$ cat config.mk
export PLATFORM = ihp-sg13g2
export DESIGN_NAME = enc_16x4_pend
export DESIGN_NICKNAME = d
export VERILOG_FILES = /design/src/rtl/enc_pkg.sv /design/src/rtl/prio_enc16.sv /design/src/rtl/enc_16x4_pend.sv
export SDC_FILE = /design/constraint.sdc
export NUM_CORES = 1
export LEC_CHECK = 0
export ABC_AREA = 1
export BUFFER_PORTS_ARGS = -buffer_cell sg13g2_buf_2
export CORE_MARGIN = 25
export CORE_UTILIZATION = 55
export CTS_CLUSTER_SIZE = 5
export DETAILED_ROUTE_END_ITERATION = 7
export PLACE_DENSITY_LB_ADDON = 0.25
export REMOVE_ABC_BUFFERS = 1
export SLEW_MARGIN = 25
export SYNTH_ARGS = -nofsm -noshare
export SYNTH_HDL_FRONTEND = slang
export SYNTH_HIERARCHICAL = 1
export SYNTH_SLANG_ARGS = --single-unit
export TNS_END_PERCENT = 10
$ cat constraint.sdc
create_clock -name clk -period 5.59 [get_ports clk]
set_input_delay 1.118 -clock clk [delete_from_list [all_inputs] [get_ports clk]]
set_output_delay 1.118 -clock clk [all_outputs]
set_load 0.005 [all_outputs]
$ cat src/rtl/enc_pkg.sv
// Shared constants, types and helpers for the 16-line pending-event priority encoder.
package enc_pkg;

  localparam int unsigned N_IN  = 16;
  localparam int unsigned W_IDX = 4;

  typedef logic [W_IDX-1:0] idx_t;
  typedef logic [N_IN-1:0]  vec_t;

  function automatic vec_t onehot16(input idx_t i);
    return vec_t'(1) << i;
  endfunction

endpackage

$ cat src/rtl/prio_enc16.sv
// Combinational 16-bit priority search starting at 'start', ascending with wrap;
// with start tied to 0 this is plain lowest-index-wins.
module prio_enc16
  import enc_pkg::*;
(
  input  logic [15:0] vec,
  input  logic [3:0]  start,
  output logic        found,
  output logic [3:0]  idx
);

  vec_t rot;
  idx_t off;

  // Rotate so that bit 'start' lands at position 0, then pick the lowest set bit.
  always_comb begin
    rot = '0;
    off = '0;
    for (int i = 0; i < int'(N_IN); i++) begin
      rot[i] = vec[idx_t'(idx_t'(i) + start)];
    end
    for (int i = int'(N_IN) - 1; i >= 0; i--) begin
      if (rot[i]) off = idx_t'(i);
    end
  end

  assign found = |vec;
  assign idx   = idx_t'(start + off);

endmodule

$ cat src/rtl/enc_16x4_pend.sv
// Sticky pending-event register with valid/ready index presentation.
// Optional round-robin arbitration is enabled by defining ENC_ROUND_ROBIN_EN.
module enc_16x4_pend
  import enc_pkg::*;
(
  input  logic        clk,
  input  logic        rstn,
  input  logic        en,
  input  logic [15:0] evt,
  output logic        idx_vld,
  input  logic        idx_rdy,
  output logic [3:0]  idx,
  output logic        busy,
  output logic        ovf,
  input  logic        ovf_clr
);

  vec_t pend_q, pend_d;
  vec_t ack_mask, cand, evt_in;
  logic vld_q, vld_d;
  logic ovf_q, ovf_d;
  idx_t idx_q, idx_d;
  idx_t start, enc_idx;
  logic found, ack, load;

  assign ack      = vld_q & idx_rdy;
  assign ack_mask = ack ? onehot16(idx_q) : '0;
  assign cand     = pend_q & ~ack_mask;
  assign evt_in   = en ? evt : '0;
  assign load     = ~vld_q | ack;

`ifdef ENC_ROUND_ROBIN_EN
  idx_t rr_ptr_q, rr_ptr_d;

  assign start = rr_ptr_q;

  always_comb begin
    rr_ptr_d = rr_ptr_q;
    if (ack) rr_ptr_d = idx_t'(idx_q + idx_t'(1));
  end

  always_ff @(posedge clk or negedge rstn) begin
    if (!rstn) rr_ptr_q <= '0;
    else       rr_ptr_q <= rr_ptr_d;
  end
`else
  assign start = '0;
`endif

  prio_enc16 u_prio (
    .vec   (cand),
    .start (start),
    .found (found),
    .idx   (enc_idx)
  );

  // Next state: set beats ack-clear on pend, set beats clear on ovf.
  always_comb begin
    pend_d = cand | evt_in;
    vld_d  = vld_q;
    idx_d  = idx_q;
    ovf_d  = (|(evt_in & cand)) | (ovf_q & ~ovf_clr);
    if (load) begin
      vld_d = found;
      if (found) idx_d = enc_idx;
    end
  end

  always_ff @(posedge clk or negedge rstn) begin
    if (!rstn) begin
      pend_q <= '0;
      vld_q  <= 1'b0;
      idx_q  <= '0;
      ovf_q  <= 1'b0;
    end else begin
      pend_q <= pend_d;
      vld_q  <= vld_d;
      idx_q  <= idx_d;
      ovf_q  <= ovf_d;
    end
  end

  assign idx_vld = vld_q;
  assign idx     = idx_q;
  assign busy    = |pend_q;
  assign ovf     = ovf_q;

endmodule

=== Word level (Yosys, flattened, before mapping) ===
Index checks and enable logic that the tools add are counted.

* Register bits: 22
* Bits of input ports: 21

* Shift operators: 1
* Mux-type cells: 18
* Bitwise gates (word level): 10
* Reductions and logical operators: 4

{| class="wikitable"
|+ Operators by type and width
! cell !! count
|-
| two-way mux 4 bit || 16
|-
| OR reduction 16 bit || 3
|-
| AND 16 bit || 2
|-
| two-way mux 16 bit || 2
|-
| inverter 16 bit || 1
|-
| OR 16 bit || 1
|-
| << shifter 1 x 4 -> 16 bit (first input constant) || 1
|-
| AND 1 bit || 2
|-
| inverter 1 bit || 2
|-
| OR 1 bit || 2
|-
| AND reduction 2 bit || 1
|}

=== Logic depth before layout (Yosys ltp) ===
Gate-level depths: netlist of the first run.

* Word-level depth: 20
* Depth in mapped cells: 33

=== By module ===
Netlist of the first run, hierarchy kept.

{| class="wikitable"
|+ Modules (own cells, without submodules)
! module !! times used !! cells each !! area an instance (sq um) !! seq. area each (sq um)
|-
| prio_enc16 || 1 || 251 || 2237.2 || 0.0
|-
| enc_16x4_pend || 1 || 168 || 2229.9 || 1077.8
|}

=== Least setup slack after synthesis of the first run ===
OpenSTA, ideal clock, no wires.

* Kind: input to register
* Start point: input idx_rdy
* End point: register idx_q[3], in the netlist idx[3]
* Setup time: 124 ps
* Data arrival time: 2527 ps
* Required time: 5466 ps
* Setup slack: 2939 ps
* Stages: 21
* Path buffers: 0
* Cell sequence: nand2_2 -> nor2_2 -> nand2_1 -> nand2_1 -> inv_1 -> nand2_1 -> nand2_1 -> inv_1 -> o21ai_1 -> o21ai_1 -> nand2_1 -> o21ai_1 -> and2_1 -> and2_1 -> nand4_1 -> xnor2_1 -> inv_1 -> nand2_1 -> nand2_1 -> nor2_1 -> a21oi_1

* Elaborated cells on any way between the ends: 23
* Classes of those cells: mux: 17; bitwise: 4; reduce/logical: 2

{| class="wikitable"
|+ RTL lines
! element !! RTL line !! text
|-
| from (decl) || enc_16x4_pend.sv:11 || <nowiki>input logic idx_rdy,</nowiki>
|-
| AND 1 bit || enc_16x4_pend.sv:26 || <nowiki>assign ack = vld_q & idx_rdy;</nowiki>
|-
| two-way mux 16 bit || enc_16x4_pend.sv:27 || <nowiki>assign ack_mask = ack ? onehot16(idx_q) : '0;</nowiki>
|-
| inverter 16 bit || enc_16x4_pend.sv:28 || <nowiki>assign cand = pend_q & ~ack_mask;</nowiki>
|-
| AND 16 bit || enc_16x4_pend.sv:28 ||
|-
| net cand[1] || enc_16x4_pend.sv:19 || <nowiki>vec_t ack_mask, cand, evt_in;</nowiki>
|-
| two-way mux 4 bit (2 in a row) || prio_enc16.sv:23 || <nowiki>if (rot[i]) off = idx_t'(i);</nowiki>
|-
| net enc_idx[3] || enc_16x4_pend.sv:23 || <nowiki>idx_t start, enc_idx;</nowiki>
|-
| to (signal assigned) || enc_16x4_pend.sv:78 || <nowiki>idx_q <= idx_d;</nowiki>
|-
| to (decl) || enc_16x4_pend.sv:22 || <nowiki>idx_t idx_q, idx_d;</nowiki>
|}

The timed path passes the listed nets, and every way through them passes these cells.
A chain may end at the register's enable or synchronous reset.

=== Final worst setup path of the first run ===
* Start point: input idx_rdy
* End point: register idx_q[0], in the netlist idx[0]

* Word-level cells in the longest chain between the ends: 20
* Elaborated cells on any way between the ends: 23
* Classes of those cells: mux: 17; bitwise: 4; reduce/logical: 2

{| class="wikitable"
|+ Ends and longest elaborated chain
! element !! RTL line
|-
| AND 1 bit || enc_16x4_pend.sv:26
|-
| two-way mux 16 bit || enc_16x4_pend.sv:27
|-
| inverter 16 bit || enc_16x4_pend.sv:28
|-
| AND 16 bit || enc_16x4_pend.sv:28
|-
| net cand[15] || enc_16x4_pend.sv:19
|-
| two-way mux 4 bit (16 in a row) || prio_enc16.sv:23
|-
| net enc_idx[0] || enc_16x4_pend.sv:23
|}

The timed path passes the listed nets, and every way through them passes these cells.

==> flow_summary_export.csv, run 1 <==
group,metric,value,unit
outcome,outcome,"completed",
grt,grt_max_degree,29,
cts,h-tree-depth,2,
power,p_leak,202.6,nW
setup_path,worstPathMaxFanout,5,
setup_path,crit_required,5.65,ns
grt,grt_pass1_vias,2559,
timing,grt_setup_unrepaired,"no",
floorplanning,die_y,140.1,um
grt,grtUsageTotal,6.378,%
cells_and_area,instances_no_fill,457,
hold_path,holdCritStartpoint,"pend_q[1]$_DFF_PN0_",
timing,period_share,53.04,%
setup_path,cp_top_family,"simple AND/OR/NAND/NOR gates",
cts,postCtsSetupBuffers,0,
cts,cts-hold-fix-buffers,0,
timing,finClkSkew,0.001852,ns
synthesis,synth_comb_area_leader,"simple AND/OR/NAND/NOR gates",
drt,drt-initial-drc-count,173,
setup_path,cp_common_cell,"nand2_2",
drt,drt-metal2-wl,4647,um
power,p_per_area,105.1,mW/mm2
cts,path_clk_slew,0.04,ns
setup_path,rrSetupSlack,3.26,ns
timing,tightest_slew,0.3548,ns
grt,grt_pass1_wl,14700,um
synthesis,yosys-top-cells-count,"122 x nand2_1, 61 x nand3_1, 38 x inv_1, 27 x nor2_1, 24 x nand2b_1",
hold_path,worstHoldPathType,"reg2reg",
setup_path,start_kind,"input port",
drt,wl_per_cell,19.77,um
power,ir_drop,1148,uV
place,placed_cells,450,
drt,totalWireLength,9033,um
timing,max_freq,337.3,MHz
drt,first_pass_iters,4,
floorplanning,die_w,140.1,um
cells_and_area,nFillCells,464,
synthesis,synth_compound_area_share,9.667,%
cts,cts.repair.resized,0,
cells_and_area,drive_gt1_share,12.69,%
run,maxCapViolCount,0,
setup_path,r2r_end,"idx[0]$_DFFE_PN0P_",
floorplanning,initial_core_util,57.55,%
setup_path,critPathArrivalTime,3.03,ns
setup_path,slowest_stage,"a21oi_1",
place,place_congestion,0.4970,
synthesis,synth_seq_area_share,24.13,%
drt,wl_metal3,4097,um
synthesis,yosys.area.top_type,"dfrbpq_1",
timing,fin_setup_tns,0,ns
setup_path,critical_path_class,"in2reg",
synthesis,synth-simple-area-share,53.41,%
synthesis,synth_cells,419,
floorplanning,rows,23,
grt,grt_overflow,0,
cts,cts-buffers-inserted,5,
synthesis,synth_xor_area_share,4.224,%
synthesis,ys_ff_latch,22,
setup_path,cp-end-kind,"flop",
cells_and_area,nNetsFinal,478,
hold_path,hold_end,"pend_q[1]$_DFF_PN0_",
cts,cts_num_sinks,22,
place,dpl.hpwl,7439,um
cts,cts_tree,"built",
drt,vias,2691,
timing,hold_ws,0.3278,ns
grt,antenna_found_initial,0,
synthesis,synth_top_area_share,24.13,%
timing,relSlewSlack,85.85,%
timing,hold_viol_final,0,
synthesis,avgSynthCellArea,10.66,um2
setup_path,cp_slowest_stage_delay,0.24,ns
cts,cts_buffer_depth,2,
setup_path,crit_buf_inv,2,
setup_path,r2r_start,"idx[2]$_DFFE_PN0P_",
synthesis,synth_most_common_cell,"nand2_1",
cts,clk_latency,0.19,ns
timing,slew_violations,0,
floorplanning,core,0.007762,mm2
place,io_buffers,27,
drt,final_antenna_net_count,0,
cells_and_area,syn_to_final_growth,6.742,%
floorplanning,nWellTaps,0,
drt,drc,0,
floorplanning,pin_count,28,
timing,min_period,2.965,ns
hold_path,whs_path_depth,2,
cells_and_area,multi_input_area,0.003025,mm2
timing,setup_viol,0,
floorplanning,dieArea,0.01963,mm2
timing,drv_fanout,0,
drt,via_per_inst,5.888,
synthesis,syn_area,0.004467,mm2
synthesis,ys.warnings.count,4,
cells_and_area,seq_area,0.001078,mm2
synthesis,synth_cell_types,27,
cts,cts_root_buf,"buf_4",
drt,metal4WireLength,288,um
synthesis,ys_top_cells_by_area,"dfrbpq_1 24%, nand2_1 20%, nand3_1 12%",
setup_path,rr_worst_depth,27,
synthesis,synth.area.mux_share,0.4062,%
cells_and_area,antenna_cells,0,
synthesis,synth_ff_type,"dfrbpq_1",
==> routing by layer <==
metal,vias to the layer above,part of all wire (%),GRT usage [%]
Metal2,1179,51,15.48
Metal3,75,45,10.56
Metal1,1437,-,-
Metal4,0,3.2,0.02364
Metal5,-,0,0
==> placed cells by master, fill, tap and decap left out, types with 4 or more instances in the layout <==
cell / netlist / final
nand2_1: 122 / 122
o21ai_1: 22 / 22
xnor2_1: 11 / 11
a21oi_1: 18 / 18
nor2_1: 27 / 27
dfrbpq_1: 22 / 22
buf_2: 5 / 27
nand2_2: 15 / 15
nor3_1: 7 / 7
nand3_1: 61 / 61
buf_1: 1 / 6
nand2b_1: 24 / 24
and2_1: 11 / 11
buf_4: 2 / 5
nand4_1: 4 / 4
inv_1: 38 / 40
tielo: 1 / 9
nor4_1: 8 / 8
==> flip-flops by register name, summed over array words and instances (netlist names) <==
signal   flops
idx          4
ovf          1
pend_q      16
idx_vld      1
==> through the flow <==
step                utilization, %  cell area [um2]  power (mW)  worst slack (ns)
detailed placement           60.36             4685      0.4231             2.461
CTS                          61.43             4768      0.4928             2.654
global route                 61.43             4768      0.5341             2.424
floorplan                        -             4396      0.3769             2.927
finish                       61.43             4768      0.5012             2.625
global placement             60.36             4685      0.4207             2.504
==> power by group <==
group          total, mW  internal (mW)  switching (mW)
Combinational      0.192         0.0698           0.122
Clock             0.0704         0.0341          0.0362
Sequential         0.239          0.226          0.0121
Total              0.501          0.330           0.171
==> logic make-up (layout without fill, tap and decap cells) <==
kind of cell    count (synthesis)  count (layout)
compound gates                 45              45
buf+inv                        51              81
xor+xnor                       13              13
flops                          22              22
mux                             1               1
other cells                     1               9
simple gates                  286             286
==> worst max path at each step <==
stage	start	end	slack, ns	cells after the start
after global routing	idx_rdy	idx[0]$_DFFE_PN0P_	2.42	28
after floorplan	idx_rdy	idx[3]$_DFFE_PN0P_	2.93	21
after global placement	idx_rdy	idx[3]$_DFFE_PN0P_	2.50	22
after detailed placement	idx_rdy	idx[0]$_DFFE_PN0P_	2.46	28
after CTS	idx_rdy	idx[0]$_DFFE_PN0P_	2.65	28
final	idx_rdy	idx[0]$_DFFE_PN0P_	2.63	28
==> area by class of cell <==
cell class	instances	area share [%]
tie	9	1.370
timing repair buffer	33	6.050
inverter	41	4.795
multi-input combinational	345	63.43
sequential	22	22.60
clock inverter	2	0.2283
clock buffer	5	1.522
==> tightest hold or removal path, delay by kind of cell, from the launching register on <==
family           cells  cell delay, ns
and+or+nand+nor      2            0.10
DFF                  1            0.19
Power figures use the tool's default switching activity.
==> run 2: changes to the inputs <==
- clock period: 5.59 -> 2.95 ns (I/O delays scaled with it)
==> run 2 against run 1 <==
Effect of this change:
- critical path depth shrank 6
- final area grew 0.61%
- global-route usage grew 0.20 points
- wire length grew 2.5%
- clock-buffer cell count is the same
- final cell count grew 0.88%
- sequential cell count is the same
- power grew 90%
- sequential power grew 90%
- via count shrank 1.0%
- highest routed layer unchanged
- core utilization grew 0.37 points
- first-iteration DRC count grew 16%
==> flow_summary_export.csv, run 2 (synthesis results as in run 1) <==
group,metric,value,unit
drt,totalWireLength,9259,um
timing,setup_viol,0,
cts,h-tree-depth,2,
setup_path,startpoint,"idx_rdy",
timing,finalWorstSetupSlack,0.5397,ns
timing,max_freq,414.9,MHz
cells_and_area,nNetsFinal,482,
cells_and_area,instances_no_fill,461,
cts,cts-buffers-inserted,5,
drt,metal4WireLength,280,um
timing,finClkSkew,0.003592,ns
setup_path,worstPathMaxFanout,7,
drt,vias,2663,
timing,relSlewSlack,85.13,%
cts,cts_root_buf,"buf_4",
timing,grt_setup_unrepaired,"no",
floorplanning,nWellTaps,0,
timing,period_share,81.71,%
place,placed_cells,454,
setup_path,start_kind,"input port",
setup_path,cp_slowest_stage_delay,0.17,ns
timing,hold_viol_final,0,
cells_and_area,top_register,"pend_q",
cts,cts-hold-fix-buffers,0,
drt,via_per_inst,5.777,
cts,cts_buffer_depth,2,
floorplanning,pin_count,28,
drt,drc,0,
drt,drt-initial-drc-count,201,
timing,tightest_slew,0.3728,ns
power,power,0.9541,mW
drt,wl_per_cell,20.08,um
power,p_per_area,198.9,mW/mm2
floorplanning,die_y,140.1,um
cells_and_area,syn_to_final_growth,7.392,%
setup_path,rrSetupSlack,0.69,ns
power,ir_drop,2540,uV
power,p_leak,199.8,nW
cells_and_area,drive_gt1_share,12.58,%
setup_path,path_cells,"buf_2 -> nand2_2 -> nor2_2 -> nand2_1 -> nand2_1 -> inv_1 -> nand2_1 -> nand2_1 -> inv_1 -> o21ai_1 -> o21ai_1 -> nand2_1 -> o21ai_1 -> and2_1 -> and2_1 -> nand4_1 -> xnor2_1 -> inv_1 -> nand2_1 -> nand2_1 -> nor2_1 -> a21oi_1",
setup_path,crit_required,3.01,ns
timing,fin_setup_tns,0,ns
drt,first_pass_iters,4,
floorplanning,rows,23,
floorplanning,dieArea,0.01963,mm2
cells_and_area,stdcell_area,0.004797,mm2
outcome,outcome,"completed",
setup_path,slowest_stage,"nor2_2",
cells_and_area,seq_area,0.001078,mm2
place,place_congestion,0.4914,
cts,path_clk_slew,0.05,ns
grt,grt_pass1_wl,15130,um
cts,cts_num_sinks,22,
cells_and_area,antenna_cells,0,
floorplanning,initial_core_util,57.55,%
cts,clk_latency,0.19,ns
drt,final_antenna_net_count,0,
grt,antenna_found_initial,0,
setup_path,critPathArrivalTime,2.47,ns
timing,min_period,2.410,ns
setup_path,cp-end-kind,"flop",
place,place_ws,0.3538,ns
setup_path,r2r_end,"idx[0]$_DFFE_PN0P_",
place,dpl.hpwl,7876,um
cts,postCtsSetupBuffers,0,
floorplanning,core,0.007762,mm2
drt,wl_metal3,4057,um
setup_path,critical_path_class,"in2reg",
grt,grtUsageTotal,6.579,%
cells_and_area,largest_register_ffs,16,
grt,grt_overflow,0,
cells_and_area,final_cell_mix,"122 x nand2_1, 61 x nand3_1, 40 x inv_1",
drt,drt-metal2-wl,4922,um
setup_path,r2r_start,"idx[2]$_DFFE_PN0P_",
setup_path,rr_worst_depth,26,
timing,drv_fanout,0,
setup_path,cp_common_cell,"nand2_1",
place,placed_area,0.004714,mm2
grt,grt_pass1_vias,2600,
run,maxCapViolCount,0,
cts,cts.repair.resized,0,
hold_path,worstHoldPathType,"reg2reg",
cells_and_area,nFillCells,473,
cells_and_area,multi_input_area,0.003025,mm2
cts,cts_tree,"built",
setup_path,crit_end,"idx[3]$_DFFE_PN0P_",
grt,grt_max_degree,29,
cells_and_area,final_common_cell,"nand2_1",
place,io_buffers,27,
floorplanning,die_w,140.1,um
timing,slew_violations,0,
-- run 2: worst max-delay path, delay by kind of cell --
family	cells	cell delay, ns
AOI/OAI and AO/OA	4	0.36
xor gates and xnor gates	1	0.14
buffers and inverters	4	0.22
and+or+nand+nor	13	1.16
-- run 2: power by group --
group	internal [mW]	switching, mW
sequential	0.429	0.0239
clock	0.0646	0.0693
combinational	0.135	0.232
total	0.629	0.325
-- run 2: per-stage QoR --
step / hold slack [ns] / util [%]
after global placement: 0.3076 / 60.73
after detailed placement: 0.3216 / 60.73
after floorplan: 0.2889 / -
after global routing: 0.3594 / 61.80
final: 0.3350 / 61.80
after CTS: 0.3340 / 61.80
-- run 2: worst min-delay path by stage --
stage / depth (start not counted) / start / slack [ns] / to
5_1_grt: 2 / pend_q[1]$_DFF_PN0_ / 0.36 / pend_q[1]$_DFF_PN0_
3_3_place_gp: 2 / pend_q[4]$_DFF_PN0_ / 0.31 / pend_q[4]$_DFF_PN0_
4_1_cts: 2 / pend_q[6]$_DFF_PN0_ / 0.33 / pend_q[6]$_DFF_PN0_
2_1_floorplan: 2 / pend_q[6]$_DFF_PN0_ / 0.29 / pend_q[6]$_DFF_PN0_
3_5_place_dp: 2 / pend_q[6]$_DFF_PN0_ / 0.32 / pend_q[6]$_DFF_PN0_
6_report: 2 / pend_q[6]$_DFF_PN0_ / 0.33 / pend_q[6]$_DFF_PN0_
-- run 2: area by class of cell --
class                           count  area share, %
Clock buffer                        5          1.513
Clock inverter                      2         0.2269
Inverter                           41          4.766
Multi-Input combinational cell    345          63.05
Sequential cell                    22          22.47
Tie cell                            9          1.362
Timing Repair Buffer               37          6.619
-- run 2: routing by layer --
metal / vias up / share of wire (%) / track usage [%]
Metal2: 1150 / 53 / 16.43
Metal5: - / 0 / 0
Metal1: 1450 / - / -
Metal4: 0 / 3.0 / 0.07092
Metal3: 63 / 44 / 10.50
==> run 3: changes to the inputs <==
- clock period: 2.95 -> 2.1 ns (I/O delays scaled with it)
==> run 3 against run 2 <==
Effect of this change:
- setup slack worse by 0.49 ns
- via count is 18% higher
- die area did not move
- combinational power increased by 81%
- sequential share of layout area fell by 3.2 points
- critical path depth did not move
- sequential cell count is the same
- power increased by 56%
- final area grew 17%
- sequential power grew 41%
- first-iteration DRC count grew 39%
- hold slack improved by 0.015 ns
- critical endpoint is now idx[2]$_DFFE_PN0P_
==> flow_summary_export.csv, run 3 (synthesis results as in run 1) <==
group,metric,value,unit
place,dpl.hpwl,8406,um
setup_path,critPathArrivalTime,2.11,ns
floorplanning,die_w,140.1,um
grt,antenna_found_initial,0,
cells_and_area,nNetsFinal,568,
cts,cts-hold-fix-buffers,0,
power,p_leak,164.8,nW
grt,grt_pass1_wl,16050,um
floorplanning,nWellTaps,0,
drt,totalWireLength,10470,um
power,ir_drop,4119,uV
setup_path,start_kind,"input port",
cts,path_clk_slew,0.04,ns
cts,cts_root_buf,"buf_4",
grt,grt_max_degree,29,
grt,grt_pass1_vias,2852,
cts,cts_buffer_depth,2,
timing,finClkSkew,0.002059,ns
grt,grt_overflow,0,
timing,hold_viol_final,0,
run,maxCapViolCount,0,
cells_and_area,final_util,72.42,%
place,placed_area,0.005236,mm2
setup_path,worstPathMaxFanout,6,
timing,min_period,2.048,ns
floorplanning,die_y,140.1,um
floorplanning,dieArea,0.01963,mm2
place,io_buffers,27,
cells_and_area,top_register,"pend_q",
setup_path,crit_required,2.16,ns
cts,cts_tree,"built",
cts,h-tree-depth,2,
setup_path,critical_path_class,"in2reg",
drt,first_pass_iters,4,
cells_and_area,stdcell_area,0.005621,mm2
cells_and_area,multi_input_area,0.003166,mm2
outcome,outcome,"completed",
cells_and_area,largest_register_ffs,16,
place,place_congestion,0.4960,
cells_and_area,drive_gt1_share,18.46,%
drt,via_per_inst,5.742,
grt,grtUsageTotal,6.923,%
timing,fin_setup_tns,0,ns
timing,setup_viol,0,
cts,cts_num_sinks,22,
power,p_per_area,265.5,mW/mm2
floorplanning,core,0.007762,mm2
setup_path,rrSetupSlack,0.10,ns
cts,cts-buffers-inserted,5,
cells_and_area,antenna_cells,0,
drt,drc,0,
timing,hold_ws,0.3501,ns
drt,wl_per_cell,19.14,um
floorplanning,pin_count,28,
timing,grt_setup_unrepaired,"yes",
cells_and_area,instances_no_fill,547,
drt,final_antenna_net_count,0,
cells_and_area,final_common_cell,"nand2_1",
setup_path,cp-end-kind,"flop",
timing,drv_fanout,0,
floorplanning,initial_core_util,57.55,%
timing,max_freq,488.3,MHz
drt,vias,3141,
timing,period_share,97.53,%
cells_and_area,final_cell_mix,"108 x nand2_1, 93 x buf_1, 61 x nand3_1",
timing,relSlewSlack,84.20,%
timing,tightest_slew,0.3962,ns
hold_path,worstHoldPathType,"reg2reg",
cells_and_area,seq_area,0.001085,mm2
timing,slew_violations,0,
floorplanning,rows,23,
cells_and_area,syn_to_final_growth,25.83,%
drt,drt-initial-drc-count,280,
cts,clk_latency,0.19,ns
place,placed_cells,526,
cells_and_area,nFillCells,404,
[run 3: changes by cell type in the layout (fill, tap and decap cells not counted), moves of 7 or more]
cell	previous run	this run
nor2_2	3	11
nand2_1	122	108
nor2_1	27	19
a21oi_2	3	10
buf_1	10	93
a21oi_1	18	11
nand2_2	15	29
[run 3: per-stage QoR]
step	setup slack [ns]	power [mW]
after floorplan	0.1353	1.003
after global placement	-0.04794	1.200
after detailed placement	-0.1222	1.212
after CTS	0.05874	1.399
after global routing	-0.06687	1.587
final	0.05195	1.492
[run 3: layout make-up]
cell class                 instances  area share, %
multi-input combinational        345          56.33
tie                                9          1.162
sequential                        22          19.30
clock inverter                     2         0.1937
timing repair buffer             123          17.59
inverter                          41          4.132
clock buffer                       5          1.291
[run 3: final timing paths]
kind / from / endpoint / depth (start not counted)
worst min-delay path: idx[3]$_DFFE_PN0P_ / idx[3]$_DFFE_PN0P_ / 2
worst max register to register: idx_vld$_DFFE_PN0P_ / idx[2]$_DFFE_PN0P_ / 21
worst min register to register: idx[3]$_DFFE_PN0P_ / idx[3]$_DFFE_PN0P_ / 2
max in group asynchronous: rstn / idx[2]$_DFFE_PN0P_ / 3
min in group asynchronous: rstn / pend_q[3]$_DFF_PN0_ / 1
worst max-delay path: idx_rdy / idx[2]$_DFFE_PN0P_ / 22
[run 3: power by group]
group          internal, mW  switching (mW)  total [mW]
clock network        0.0907          0.0972       0.188
registers             0.606          0.0325       0.639
logic                 0.276           0.389       0.666
[run 3: worst max-delay path, cell delays in order]
cell and delay [ns]:
buf_16 0.05, nand2_2 0.06, nor2_2 0.13, buf_2 0.12, buf_1 0.09, a21oi_2 0.08, inv_1 0.05, o21ai_1 0.09
nand2_1 0.07, nand2_1 0.06, nand2b_1 0.07, nand3_1 0.11, nand2_2 0.07, and2_2 0.12, nand2_1 0.06, a21oi_2 0.06
nand2b_1 0.10, nand2_2 0.07, nand2_2 0.04, xnor2_1 0.07, nor2_1 0.07, a21oi_1 0.05
[run 3: routing by layer]
metal | vias to the layer above | routed length, um | track usage [%]
Metal3 | 130 | 4487 | 11.24
Metal2 | 1392 | 5406 | 17.12
Metal5 | - | 0 | 0
Metal1 | 1619 | - | -
Metal4 | 0 | 575 | 0
[run 3: what timing repair did]
item                       4_1_cts  5_1_grt
setup buffers                    0       14
setup endpoints to repair        0        4
hold endpoints to repair         0        0
resized for setup                0       45
